<file path="src/rtl/alu_op_sequencer.sv">
// -----------------------------------------------------------------------------
// alu_op_sequencer
//
// Sequential initiator for an external combinational N-bit ALU. It accepts one
// operation at a time and registers the operands onto the ALU inputs. After
// SETTLE cycles it captures the ALU outputs and offers them as a response.
// A chain bit lets an operation take the previous operation's carry/borrow
// as its CB_in, so multi-word add/subtract can be built from N-bit pieces.
//
// Handshakes: a transfer happens on a rising clk edge where valid and ready
// are both high. The producer holds its payload stable while valid is high
// and ready is low. The consumer may change ready at any time.
//
// Parameters:
//   N       operand/result width (N >= 1)
//   SETTLE  cycles from driving ALU inputs to sampling ALU outputs (>= 1)
//   CNT_W   width of the completed-operation counter
//
// Ports:
//   clk, rst                      rising-edge clock, async active-high reset
//   cmd_valid / cmd_ready         command handshake
//   cmd_mode, cmd_a, cmd_b        command payload (mode encoding is the ALU's)
//   cmd_cb_in, cmd_chain          CB_in source: cmd_cb_in, or stored carry
//   alu_mode, alu_a, alu_b,
//   alu_cb_in                     registered drive into the ALU
//   alu_result, alu_cb_out        ALU outputs, sampled at the end of settling
//   rsp_valid / rsp_ready         response handshake
//   rsp_result, rsp_cb            captured ALU outputs
//   busy                          high whenever not idle
//   op_count                      completed response handshakes, wraps
//   state_dbg                     current FSM state (0 idle, 1 settle, 2 hold)
// -----------------------------------------------------------------------------
module alu_op_sequencer #(
  parameter int N      = 4,
  parameter int SETTLE = 1,
  parameter int CNT_W  = 8
) (
  input  logic             clk,
  input  logic             rst,

  input  logic             cmd_valid,
  output logic             cmd_ready,
  input  logic [2:0]       cmd_mode,
  input  logic [N-1:0]     cmd_a,
  input  logic [N-1:0]     cmd_b,
  input  logic             cmd_cb_in,
  input  logic             cmd_chain,

  output logic [2:0]       alu_mode,
  output logic [N-1:0]     alu_a,
  output logic [N-1:0]     alu_b,
  output logic             alu_cb_in,
  input  logic [N-1:0]     alu_result,
  input  logic             alu_cb_out,

  output logic             rsp_valid,
  input  logic             rsp_ready,
  output logic [N-1:0]     rsp_result,
  output logic             rsp_cb,

  output logic             busy,
  output logic [CNT_W-1:0] op_count,
  output logic [1:0]       state_dbg
);

  // ---------------------------------------------------------------------------
  // State encoding
  // ---------------------------------------------------------------------------
  localparam logic [1:0] S_IDLE   = 2'd0;
  localparam logic [1:0] S_SETTLE = 2'd1;
  localparam logic [1:0] S_HOLD   = 2'd2;

  // Settle counter only has to hold SETTLE-1; keep at least one bit so the
  // SETTLE=1 build still has a legal vector.
  localparam int SC_W = (SETTLE > 1) ? $clog2(SETTLE) : 1;
  localparam logic [SC_W-1:0] SC_LOAD = SC_W'(SETTLE - 1);

  logic [1:0]      state;
  logic [SC_W-1:0] settle_cnt;
  logic            carry_reg;

  logic accept;
  logic capture;
  logic rsp_fire;

  // ---------------------------------------------------------------------------
  // Handshake qualifiers
  // ---------------------------------------------------------------------------
  assign cmd_ready = (state == S_IDLE);
  assign busy      = (state != S_IDLE);
  assign state_dbg = state;

  assign accept   = cmd_valid && cmd_ready;
  // The edge on which the counter reads zero is the last settle cycle.
  assign capture  = (state == S_SETTLE) && (settle_cnt == '0);
  // rsp_valid is only ever high in HOLD, so no separate state qualifier.
  assign rsp_fire = rsp_valid && rsp_ready;

  // ---------------------------------------------------------------------------
  // FSM
  // ---------------------------------------------------------------------------
  always_ff @(posedge clk or posedge rst) begin
    if (rst) begin
      state <= S_IDLE;
    end else begin
      case (state)
        S_IDLE: begin
          if (accept) state <= S_SETTLE;
        end
        S_SETTLE: begin
          if (capture) state <= S_HOLD;
        end
        S_HOLD: begin
          // Return to IDLE only; the next accept happens a cycle later, so
          // a command and a response never complete on the same edge.
          if (rsp_fire) state <= S_IDLE;
        end
        default: state <= S_IDLE;
      endcase
    end
  end

  // ---------------------------------------------------------------------------
  // Settle counter
  // ---------------------------------------------------------------------------
  always_ff @(posedge clk or posedge rst) begin
    if (rst) begin
      settle_cnt <= '0;
    end else if (accept) begin
      settle_cnt <= SC_LOAD;
    end else if ((state == S_SETTLE) && (settle_cnt != '0)) begin
      settle_cnt <= settle_cnt - SC_W'(1);
    end
  end

  // ---------------------------------------------------------------------------
  // ALU drive registers: loaded only on accept and held otherwise, so the ALU
  // inputs stay put through settling, holding and the following idle time.
  // ---------------------------------------------------------------------------
  always_ff @(posedge clk or posedge rst) begin
    if (rst) begin
      alu_mode  <= '0;
      alu_a     <= '0;
      alu_b     <= '0;
      alu_cb_in <= 1'b0;
    end else if (accept) begin
      alu_mode  <= cmd_mode;
      alu_a     <= cmd_a;
      alu_b     <= cmd_b;
      alu_cb_in <= cmd_chain ? carry_reg : cmd_cb_in;
    end
  end

  // ---------------------------------------------------------------------------
  // Carry kept for chaining. Every capture updates it, chained or not, so a
  // multi-word sequence starts with an unchained low word and chains above.
  // ---------------------------------------------------------------------------
  always_ff @(posedge clk or posedge rst) begin
    if (rst) begin
      carry_reg <= 1'b0;
    end else if (capture) begin
      carry_reg <= alu_cb_out;
    end
  end

  // ---------------------------------------------------------------------------
  // Response registers
  // ---------------------------------------------------------------------------
  always_ff @(posedge clk or posedge rst) begin
    if (rst) begin
      rsp_valid  <= 1'b0;
      rsp_result <= '0;
      rsp_cb     <= 1'b0;
    end else if (capture) begin
      rsp_valid  <= 1'b1;
      rsp_result <= alu_result;
      rsp_cb     <= alu_cb_out;
    end else if (rsp_fire) begin
      // Payload is left in place; only the valid flag drops.
      rsp_valid  <= 1'b0;
    end
  end

  // ---------------------------------------------------------------------------
  // Completed-operation counter (wraps naturally at 2^CNT_W)
  // ---------------------------------------------------------------------------
  always_ff @(posedge clk or posedge rst) begin
    if (rst) begin
      op_count <= '0;
    end else if (rsp_fire) begin
      op_count <= op_count + CNT_W'(1);
    end
  end

endmodule
</file>
<file path="config.mk">
export PLATFORM = ihp-sg13g2
export DESIGN_NAME = alu_op_sequencer
export DESIGN_NICKNAME = d
export VERILOG_FILES = /design/src/rtl/alu_op_sequencer.sv
export SDC_FILE = /design/constraint.sdc
export NUM_CORES = 1
export LEC_CHECK = 0
export ABC_CLOCK_PERIOD_IN_PS = 800
export BUFFER_PORTS_ARGS = -buffer_cell sg13g2_buf_4
export CAP_MARGIN = 20
export CORE_MARGIN = 17
export CORE_UTILIZATION = 40
export DETAILED_ROUTE_END_ITERATION = 16
export GPL_ROUTABILITY_DRIVEN = 0
export GPL_TIMING_DRIVEN = 0
export PLACE_DENSITY = 0.72
export SLEW_MARGIN = 10
export SYNTH_ARGS = -nofsm -noshare
export SYNTH_HDL_FRONTEND = slang
export SYNTH_SLANG_ARGS = --single-unit
</file>
<file path="constraint.sdc">
create_clock -name clk -period 0.8 [get_ports clk]
set_input_delay 0.08 -clock clk [delete_from_list [all_inputs] [get_ports clk]]
set_output_delay 0.08 -clock clk [all_outputs]
set_load 0.005 [all_outputs]
</file>
<file path="ihp-sg13g2_excerpts/config.mk">
# Some lines of ihp-sg13g2/config.mk
# The design's config.mk overrides what is set with ?=.
export DONT_USE_CELLS += \
sg13g2_lgcp_1 \
sg13g2_sighold \
sg13g2_slgcp_1 \
sg13g2_dfrbp_2
export CORE_MARGIN ?= 17.5
export PLACE_DENSITY ?= 0.65
export MIN_ROUTING_LAYER    ?= Metal2
export MAX_ROUTING_LAYER    ?= Metal5
</file>
<file path="ihp-sg13g2_excerpts/tech.lef">
# Some lines of ihp-sg13g2/lef/sg13g2_tech.lef
LAYER Metal1
  TYPE ROUTING ;
  DIRECTION HORIZONTAL ;
  PITCH 0.42 ;
  WIDTH 0.16 ;
END Metal1
LAYER Metal2
  TYPE ROUTING ;
  DIRECTION VERTICAL ;
  PITCH 0.48 ;
  WIDTH 0.20 ;
END Metal2
LAYER Metal3
  TYPE ROUTING ;
  DIRECTION HORIZONTAL ;
  PITCH 0.42 ;
  WIDTH 0.20 ;
END Metal3
LAYER Metal4
  TYPE ROUTING ;
  DIRECTION VERTICAL ;
  PITCH 0.48 ;
  WIDTH 0.20 ;
END Metal4
LAYER Metal5
  TYPE ROUTING ;
  DIRECTION HORIZONTAL ;
  PITCH 0.42 ;
  WIDTH 0.20 ;
END Metal5
# Some lines of ihp-sg13g2/lef/sg13g2_stdcell.lef
SITE CoreSite
  CLASS CORE ;
  SIZE 0.48 BY 3.78 ;
END CoreSite
</file>
<file path="ihp-sg13g2_excerpts/setRC.tcl">
# Some lines of ihp-sg13g2/setRC.tcl
# kohm/um and pF/um, for estimates until the routed wires are extracted.
set_layer_rc -layer Metal2 -resistance 2.53519E-03 -capacitance 1.69121E-04
set_layer_rc -layer Metal3 -resistance 1.54329E-03 -capacitance 1.82832E-04
set_layer_rc -layer Metal4 -resistance 6.31424E-04 -capacitance 1.66454E-04
set_layer_rc -layer Metal5 -resistance 6.84051E-04 -capacitance 8.57431E-05
set_wire_rc -signal -resistance 2.07259E-03 -capacitance 1.73072E-04
set_wire_rc -clock -resistance 2.48603E-03 -capacitance 1.44812E-04
</file>
<file path="ihp-sg13g2_excerpts/cells.lib">
/* Excerpt of the cell library that the flow read, with its values unchanged. It holds, for a
   selection of cell families, the type with the most total area after synthesis. Some cells of the
   worst setup path after synthesis are included. Delay tables are given for some arcs of that path,
   cut to the rows and columns near its slews and loads. Of an arc's conditions, only those that set
   its delay on the path are kept. The other tables are samples, cut to their first index points.
   Everything else is left out. */
/* ihp-sg13g2/lib/sg13g2_stdcell_typ_1p20V_25C.lib */
library (sg13g2_stdcell_typ_1p20V_25C) {
  delay_model : table_lookup;
  capacitive_load_unit (1,pf);
  leakage_power_unit : "1pW";
  time_unit : "1ns";
  voltage_unit : "1V";
  nom_temperature : 25;
  nom_voltage : 1.2;
  operating_conditions (sg13g2_stdcell_typ_1p20V_25C) {
    process : 1;
    temperature : 25;
    voltage : 1.2;
  }
  power_lut_template (POWER_7x7ds1) {
    variable_1 : input_transition_time;
    variable_2 : total_output_net_capacitance;
  }
  lu_table_template (TIMING_DELAY_7x7ds1) {
    variable_1 : input_net_transition;
    variable_2 : total_output_net_capacitance;
  }
  power_lut_template (passive_POWER_7x1ds1) {
    variable_1 : input_transition_time;
  }
  cell (sg13g2_buf_8) {
    area : 23.5872;
    cell_leakage_power : 692.69;
    pin (X) {
      direction : "output";
      function : "A";
      timing () {
        related_pin : "A";
        timing_sense : positive_unate;
        timing_type : combinational;
        cell_fall (TIMING_DELAY_7x7ds1) {
          index_1 ("0.0186, 0.0966");
          index_2 ("0.001, 0.1872");
          values ( \
            "0.0630408, 0.128584", \
            "0.100198, 0.166951" \
          );
        }
      }
    }
    pin (A) {
      direction : "input";
      capacitance : 0.00856578;
    }
  }
  cell (sg13g2_dfrbpq_1) {
    area : 48.9888;
    cell_leakage_power : 510.516;
    pin (Q) {
      direction : "output";
      function : "IQ";
      timing () {
        related_pin : "CLK";
        timing_sense : non_unate;
        timing_type : rising_edge;
        cell_fall (TIMING_DELAY_7x7ds1) {
          index_1 ("0.0186, 0.0966");
          index_2 ("0.001, 0.0234");
          values ( \
            "0.154285, 0.209118", \
            "0.191894, 0.246853" \
          );
        }
      }
    }
    pin (CLK) {
      direction : "input";
      capacitance : 0.00276968;
      internal_power () {
        rise_power (passive_POWER_7x1ds1) {
          index_1 ("0.0186, 0.0966, 0.174");
          values ( \
            "0.0110468, 0.0106605, 0.0106869" \
          );
        }
      }
    }
    pin (D) {
      direction : "input";
      capacitance : 0.00141962;
    }
    pin (RESET_B) {
      direction : "input";
      capacitance : 0.00508666;
    }
    ff (IQ,IQN) {
      clear : "RESET_B'";
      clocked_on : "CLK";
      next_state : "D";
    }
  }
  cell (sg13g2_inv_4) {
    area : 10.8864;
    pin (Y) {
      direction : "output";
      function : "!(A)";
      timing () {
        related_pin : "A";
        timing_sense : negative_unate;
        timing_type : combinational;
        cell_rise (TIMING_DELAY_7x7ds1) {
          index_1 ("0.0186, 0.0966");
          index_2 ("0.001, 0.0936, 0.156");
          values ( \
            "0.01671, 0.0844096, 0.127816", \
            "0.031066, 0.126824, 0.17191" \
          );
        }
      }
    }
    pin (A) {
      direction : "input";
      capacitance : 0.0112211;
    }
  }
  cell (sg13g2_mux2_1) {
    area : 18.144;
    cell_leakage_power : 246.339;
    pin (X) {
      direction : "output";
      function : "(!S*A0)+(S*A1)";
      timing () {
        related_pin : "S";
        timing_sense : negative_unate;
        timing_type : combinational;
        when : "(A0 * !A1)";
        cell_rise (TIMING_DELAY_7x7ds1) {
          index_1 ("0.0186, 0.0966");
          index_2 ("0.001, 0.0234, 0.039");
          values ( \
            "0.115562, 0.184804, 0.228487", \
            "0.148863, 0.218209, 0.261906" \
          );
        }
      }
      internal_power () {
        related_pin : "S";
        rise_power (POWER_7x7ds1) {
          index_1 ("0.0186, 0.0966");
          index_2 ("0.001, 0.0234");
          values ( \
            "0.00907677, 0.00945737", \
            "0.00898543, 0.00934673" \
          );
        }
      }
    }
    pin (A0) {
      direction : "input";
      capacitance : 0.00278055;
    }
    pin (A1) {
      direction : "input";
      capacitance : 0.00288461;
    }
    pin (S) {
      direction : "input";
      capacitance : 0.00505031;
    }
  }
  cell (sg13g2_nand2_2) {
    area : 10.8864;
    pin (Y) {
      direction : "output";
      function : "!(A*B)";
      timing () {
        related_pin : "B";
        timing_sense : negative_unate;
        timing_type : combinational;
        cell_fall (TIMING_DELAY_7x7ds1) {
          index_1 ("0.0186, 0.0966");
          index_2 ("0.001, 0.0468");
          values ( \
            "0.0335398, 0.133185", \
            "0.0573555, 0.170153" \
          );
        }
      }
    }
    pin (A) {
      direction : "input";
      capacitance : 0.00559162;
    }
    pin (B) {
      direction : "input";
      capacitance : 0.00571313;
    }
  }
  cell (sg13g2_nand3_1) {
    area : 9.072;
    cell_leakage_power : 87.1848;
    pin (Y) {
      direction : "output";
      function : "!(A*B*C)";
    }
    pin (A) {
      direction : "input";
      capacitance : 0.00287977;
    }
    pin (B) {
      direction : "input";
      capacitance : 0.00300949;
    }
    pin (C) {
      direction : "input";
      capacitance : 0.00297917;
    }
  }
  cell (sg13g2_or2_2) {
    area : 10.8864;
    pin (X) {
      direction : "output";
      function : "(A+B)";
      timing () {
        related_pin : "A";
        timing_sense : positive_unate;
        timing_type : combinational;
        cell_fall (TIMING_DELAY_7x7ds1) {
          index_1 ("0.0186, 0.0966, 0.174");
          index_2 ("0.001, 0.0468");
          values ( \
            "0.120569, 0.199018", \
            "0.151225, 0.230196", \
            "0.174911, 0.254961" \
          );
        }
      }
    }
    pin (A) {
      direction : "input";
      capacitance : 0.00245609;
    }
    pin (B) {
      direction : "input";
      capacitance : 0.00228363;
    }
  }
  cell (sg13g2_xnor2_1) {
    area : 14.5152;
    cell_leakage_power : 194.767;
    pin (Y) {
      direction : "output";
      function : "!(A^B)";
    }
    pin (A) {
      direction : "input";
      capacitance : 0.00562179;
    }
    pin (B) {
      direction : "input";
      capacitance : 0.00508831;
    }
  }
}
</file>
The excerpt's cells in the synthesized netlist.
Instances and area: dfrbpq_1 (number 29, total area 1420.7 um^2); mux2_1 (number 16, total area 290.3 um^2); xnor2_1 (number 7, total area 101.6 um^2); nand3_1 (number 4, total area 36.3 um^2); buf_8 (number 1, total area 23.6 um^2); inv_4 (number 1, total area 10.9 um^2); nand2_2 (number 1, total area 10.9 um^2); or2_2 (number 1, total area 10.9 um^2); other types (13) (number 23, total area 232.2 um^2); total (number 83, total area 2137.4 um^2).

Slew, load and delay along the worst setup path after synthesis. Ideal clock, no wire load.

Path kind: reg-to-reg. Clock arrival at the launching flip-flop: 0.0000 ns.

Arcs: dfrbpq_1 (timing arc CLK to Q, edge in and out rise to fall, slew at the input 0.0000 ns, fanout 6, load capacitance 0.0222 pF, cell delay 0.1971 ns, arrival at the output 0.1971 ns); or2_2 (timing arc A to X, edge in and out fall to fall, slew at the input 0.0751 ns, fanout 2, load capacitance 0.0160 pF, cell delay 0.1686 ns, arrival at the output 0.3657 ns); inv_4 (timing arc A to Y, edge in and out fall to rise, slew at the input 0.0527 ns, fanout 2, load capacitance 0.0110 pF, cell delay 0.0316 ns, arrival at the output 0.3973 ns); nand2_2 (timing arc B to Y, edge in and out rise to fall, slew at the input 0.0250 ns, fanout 3, load capacitance 0.0184 pF, cell delay 0.0738 ns, arrival at the output 0.4710 ns); buf_8 (timing arc A to X, edge in and out fall to fall, slew at the input 0.0656 ns, fanout 10, load capacitance 0.0500 pF, cell delay 0.1029 ns, arrival at the output 0.5739 ns); mux2_1 (timing arc S to X, edge in and out fall to rise, slew at the input 0.0355 ns, fanout 1, load capacitance 0.0014 pF, cell delay 0.1240 ns, arrival at the output 0.6980 ns).

Arrival: 0.6980 ns. Data required time: 0.6821 ns. Path slack: -0.0159 ns.

==> impl_metrics.tcl <==
set metrics [dict create \
    crit_fanout 8 \
    metal4_length_microns 22 \
    layout.nets 189 \
    crit_type "reg -> reg" \
    min-delay-start "alu_result[2]" \
    insertedDiodeCount 0 \
    required_ps 900 \
    avgViaCountPerCell 5.06 \
    num-fill-cells 230 \
    synth.distinct_cells 21 \
    worstMarginPinSlew_ps 241 \
    crit_path_max_incr_delay_ps 190 \
    grt.overflow.total 0 \
    worstReg2RegStart "state_dbg[0]" \
    status "finished, violations left" \
    syn2layout_area_growth_pct 54.8 \
    start_util_pct 43.3 \
    drt-wirelength-per-cell_microns 25.2 \
    cts_max_level 3 \
    core_region_area_sq_mm 0.00493 \
    boundaryPins 52 \
    fin_crit_ps 834 \
    tritoncts "built" \
    syn_area_sq_mm 0.00214 \
    yosys.area.top_type "dfrbpq_1" \
    reg2reg_slack_ps -30 \
    syn_avg_cell_area_sq_um 25.8 \
    grt_pass1_wl_mm 6.80 \
    drv_slew 0 \
    reg2reg_depth 6 \
    end_kind "flip-flop" \
    grt_pass1_vias 982 \
    cts_hold_buf 0 \
    drv_fanout 0 \
    timing.fmax_mhz 1200 \
    startpoint_type "flip-flop" \
    wl_mm 4.33 \
    antenna_found_initial 0 \
    final.setup.worst_slack_ps -34.0 \
    rsz0062_at_grt "true" \
    leakagePower_nw 132 \
    dr.pass1.iters 4 \
    slew_headroom_pct 90.4 \
    yosysSeqAreaShare_pct 66.5 \
    metal3WireLength_mm 2.05 \
    die_h_microns 107 \
    ant_nets 0 \
    postSynthCellCount 83 \
    violations "setup timing" \
    cp_num_buf_inv 3 \
    hold-path-cell-count 2 \
    yosysTopAreaCellShare_pct 66.5 \
    drv_cap 0 \
    finalClockSkew_ps 4.02 \
    r2r-end "alu_b[2]" \
    worst_ep_arrival_time_ps 930 \
    cts_buffers 9 \
    num_rows 18 \
    tap_cells 0 \
    place_ws_ps -270 \
    die_w_microns 107 \
    routed-via-count 870 \
    yosys_register_bits 29 \
    synthTopCellsByArea "dfrbpq_1 66%, mux2_1 14%, xnor2_1 4.8%, mux2_2 1.9%, nand3_1 1.7%" \
    crit_family "simple AND/OR/NAND/NOR gates" \
    crit_chain "or2_2 -> inv_4 -> nand2_2 -> buf_8 -> buf_16 -> mux2_1" \
    ys_warn_count 1 \
    io_buffers 51 \
    fin_crit_sh_pct 104 \
    min_to "rsp_result[2]" \
    drc_errors 0 \
    grt_max_degree 9 \
    ir_worst_vdd_v 0.0169 \
    min_path_type "in -> reg" \
    setup_viol 13 \
    wl_metal2_mm 2.26 \
    p_per_area_mw_per_mm2 1740 \
    hold_viol_final 0 \
    dp_hpwl_mm 3.24 \
    cpMaxStageDelayCell "dfrbpq_2" \
    drive_above_1_share_pct 47.1 \
    cts_sinks 29 \
    grtUsageTotal_pct 5.86 \
    clk_pin_slew_ps 40 \
    clock_latency_ps 220 \
    die-area_sq_mm 0.0115 \
    tns_ps -275 \
    drt_iter0_markers 37 \
    syn_nets 105 \
    cts-root-buf "buf_4" \
    clock_path_buffers 2 \
]
[synth_stat cells (all sizes together)]
master / instances
dfrbpq: 29
mux2: 18
xnor2: 7
nand2: 5
inv: 4
nand3: 4
nand2b: 3
and2: 2
buf: 2
nand4: 2
a21oi: 1
and4: 1
nor2: 1
nor3: 1
o21ai: 1
or2: 1
xor2: 1
[where the power goes]
| group | switching [mW] | internal [mW] |
|---|---|---|
| Clock | 0.372 | 0.478 |
| Combinational | 0.547 | 1.29 |
| Sequential | 0.243 | 2.83 |
[kinds of logic after synthesis]
kind of cell	Yosys count	synth area share, %
flip-flops	29	66.5
buffers and inverters	6	2.80
AO/OA/AOI/OAI	2	0.849
AND/OR/NAND/NOR	20	9.00
XOR/XNOR	8	5.43
multiplexers	18	15.4
[flip-flops by register name, indices dropped and copies added, names as in the netlist]
signal / count
rsp_result: 4
rsp_valid: 1
settle_cnt: 1
alu_b: 4
state_dbg: 2
op_count: 8
rsp_cb: 1
alu_a: 4
alu_cb_in: 1
alu_mode: 3
[worst max path at each step]
stage	start	end	slack, ps	cells after the start
finish	state_dbg[0]	alu_b[2]	-30	6
global route	state_dbg[1]	alu_mode[2]	-80	6
CTS	state_dbg[0]	alu_b[2]	-40	6
detailed placement	state_dbg[0]	alu_b[2]	-270	6
global placement	rst	rsp_result[0]	-230	2
floorplan	op_count[0]	op_count[7]	4	4
[cell type report]
class / instances / area [sq um] / area share [%]
Clock buffer: 13 / 160 / 4.83
Timing Repair Buffer: 73 / 969 / 29.3
Buffer: 2 / 47.2 / 1.43
Sequential cell: 29 / 1430 / 43.2
Multi-Input combinational cell: 48 / 657 / 19.9
Inverter: 4 / 29.0 / 0.878
Clock inverter: 3 / 16.3 / 0.494
[through the flow]
stage / utilization, % / hold WS (ps) / area, sq um / instances / power [mW]
after global placement: 58.4 / 271 / 2880 / 134 / 4.65
final: 67.1 / 52.4 / 3310 / 172 / 5.76
after floorplan: - / 191 / 2140 / 83 / 3.67
after CTS: 66.6 / 43.4 / 3280 / 169 / 5.78
after detailed placement: 59.3 / 276 / 2920 / 140 / 4.69
after global routing: 67.1 / 28.7 / 3310 / 172 / 6.09
[cell usage in the layout (no fill, tap or decap)]
| cell type | instances |
|---|---|
| nand4_1 | 2 |
| buf_1 | 19 |
| inv_4 | 1 |
| nand2_1 | 4 |
| mux2_1 | 16 |
| dfrbpq_1 | 24 |
| dfrbpq_2 | 5 |
| buf_16 | 1 |
| nand3_1 | 4 |
| nand2b_1 | 3 |
| mux2_2 | 2 |
| inv_1 | 5 |
| and2_1 | 2 |
| buf_8 | 3 |
| o21ai_1 | 1 |
| inv_2 | 1 |
| and4_1 | 1 |
| nand2_2 | 1 |
| or2_2 | 1 |
| buf_2 | 4 |
| nor2_1 | 1 |
| nor3_2 | 1 |
| xor2_1 | 1 |
| xnor2_1 | 7 |
| a21oi_1 | 1 |
| buf_4 | 61 |
[per-layer routing]
metal | vias up | track usage (%) | share of wire [%]
Metal3 | 8 | 9.22 | 47
Metal4 | 0 | 0 | 0.51
Metal5 | - | 0 | 0
Metal2 | 385 | 14.9 | 52
Metal1 | 477 | - | -
[what timing repair did]
action | in CTS | in global routing
setup buffers | 13 | 3
gates resized for setup | 12 | 2
pin swaps | 6 | 2
setup endpoints to repair | 22 | 25
Note: power is estimated with default switching activity, not from simulation.
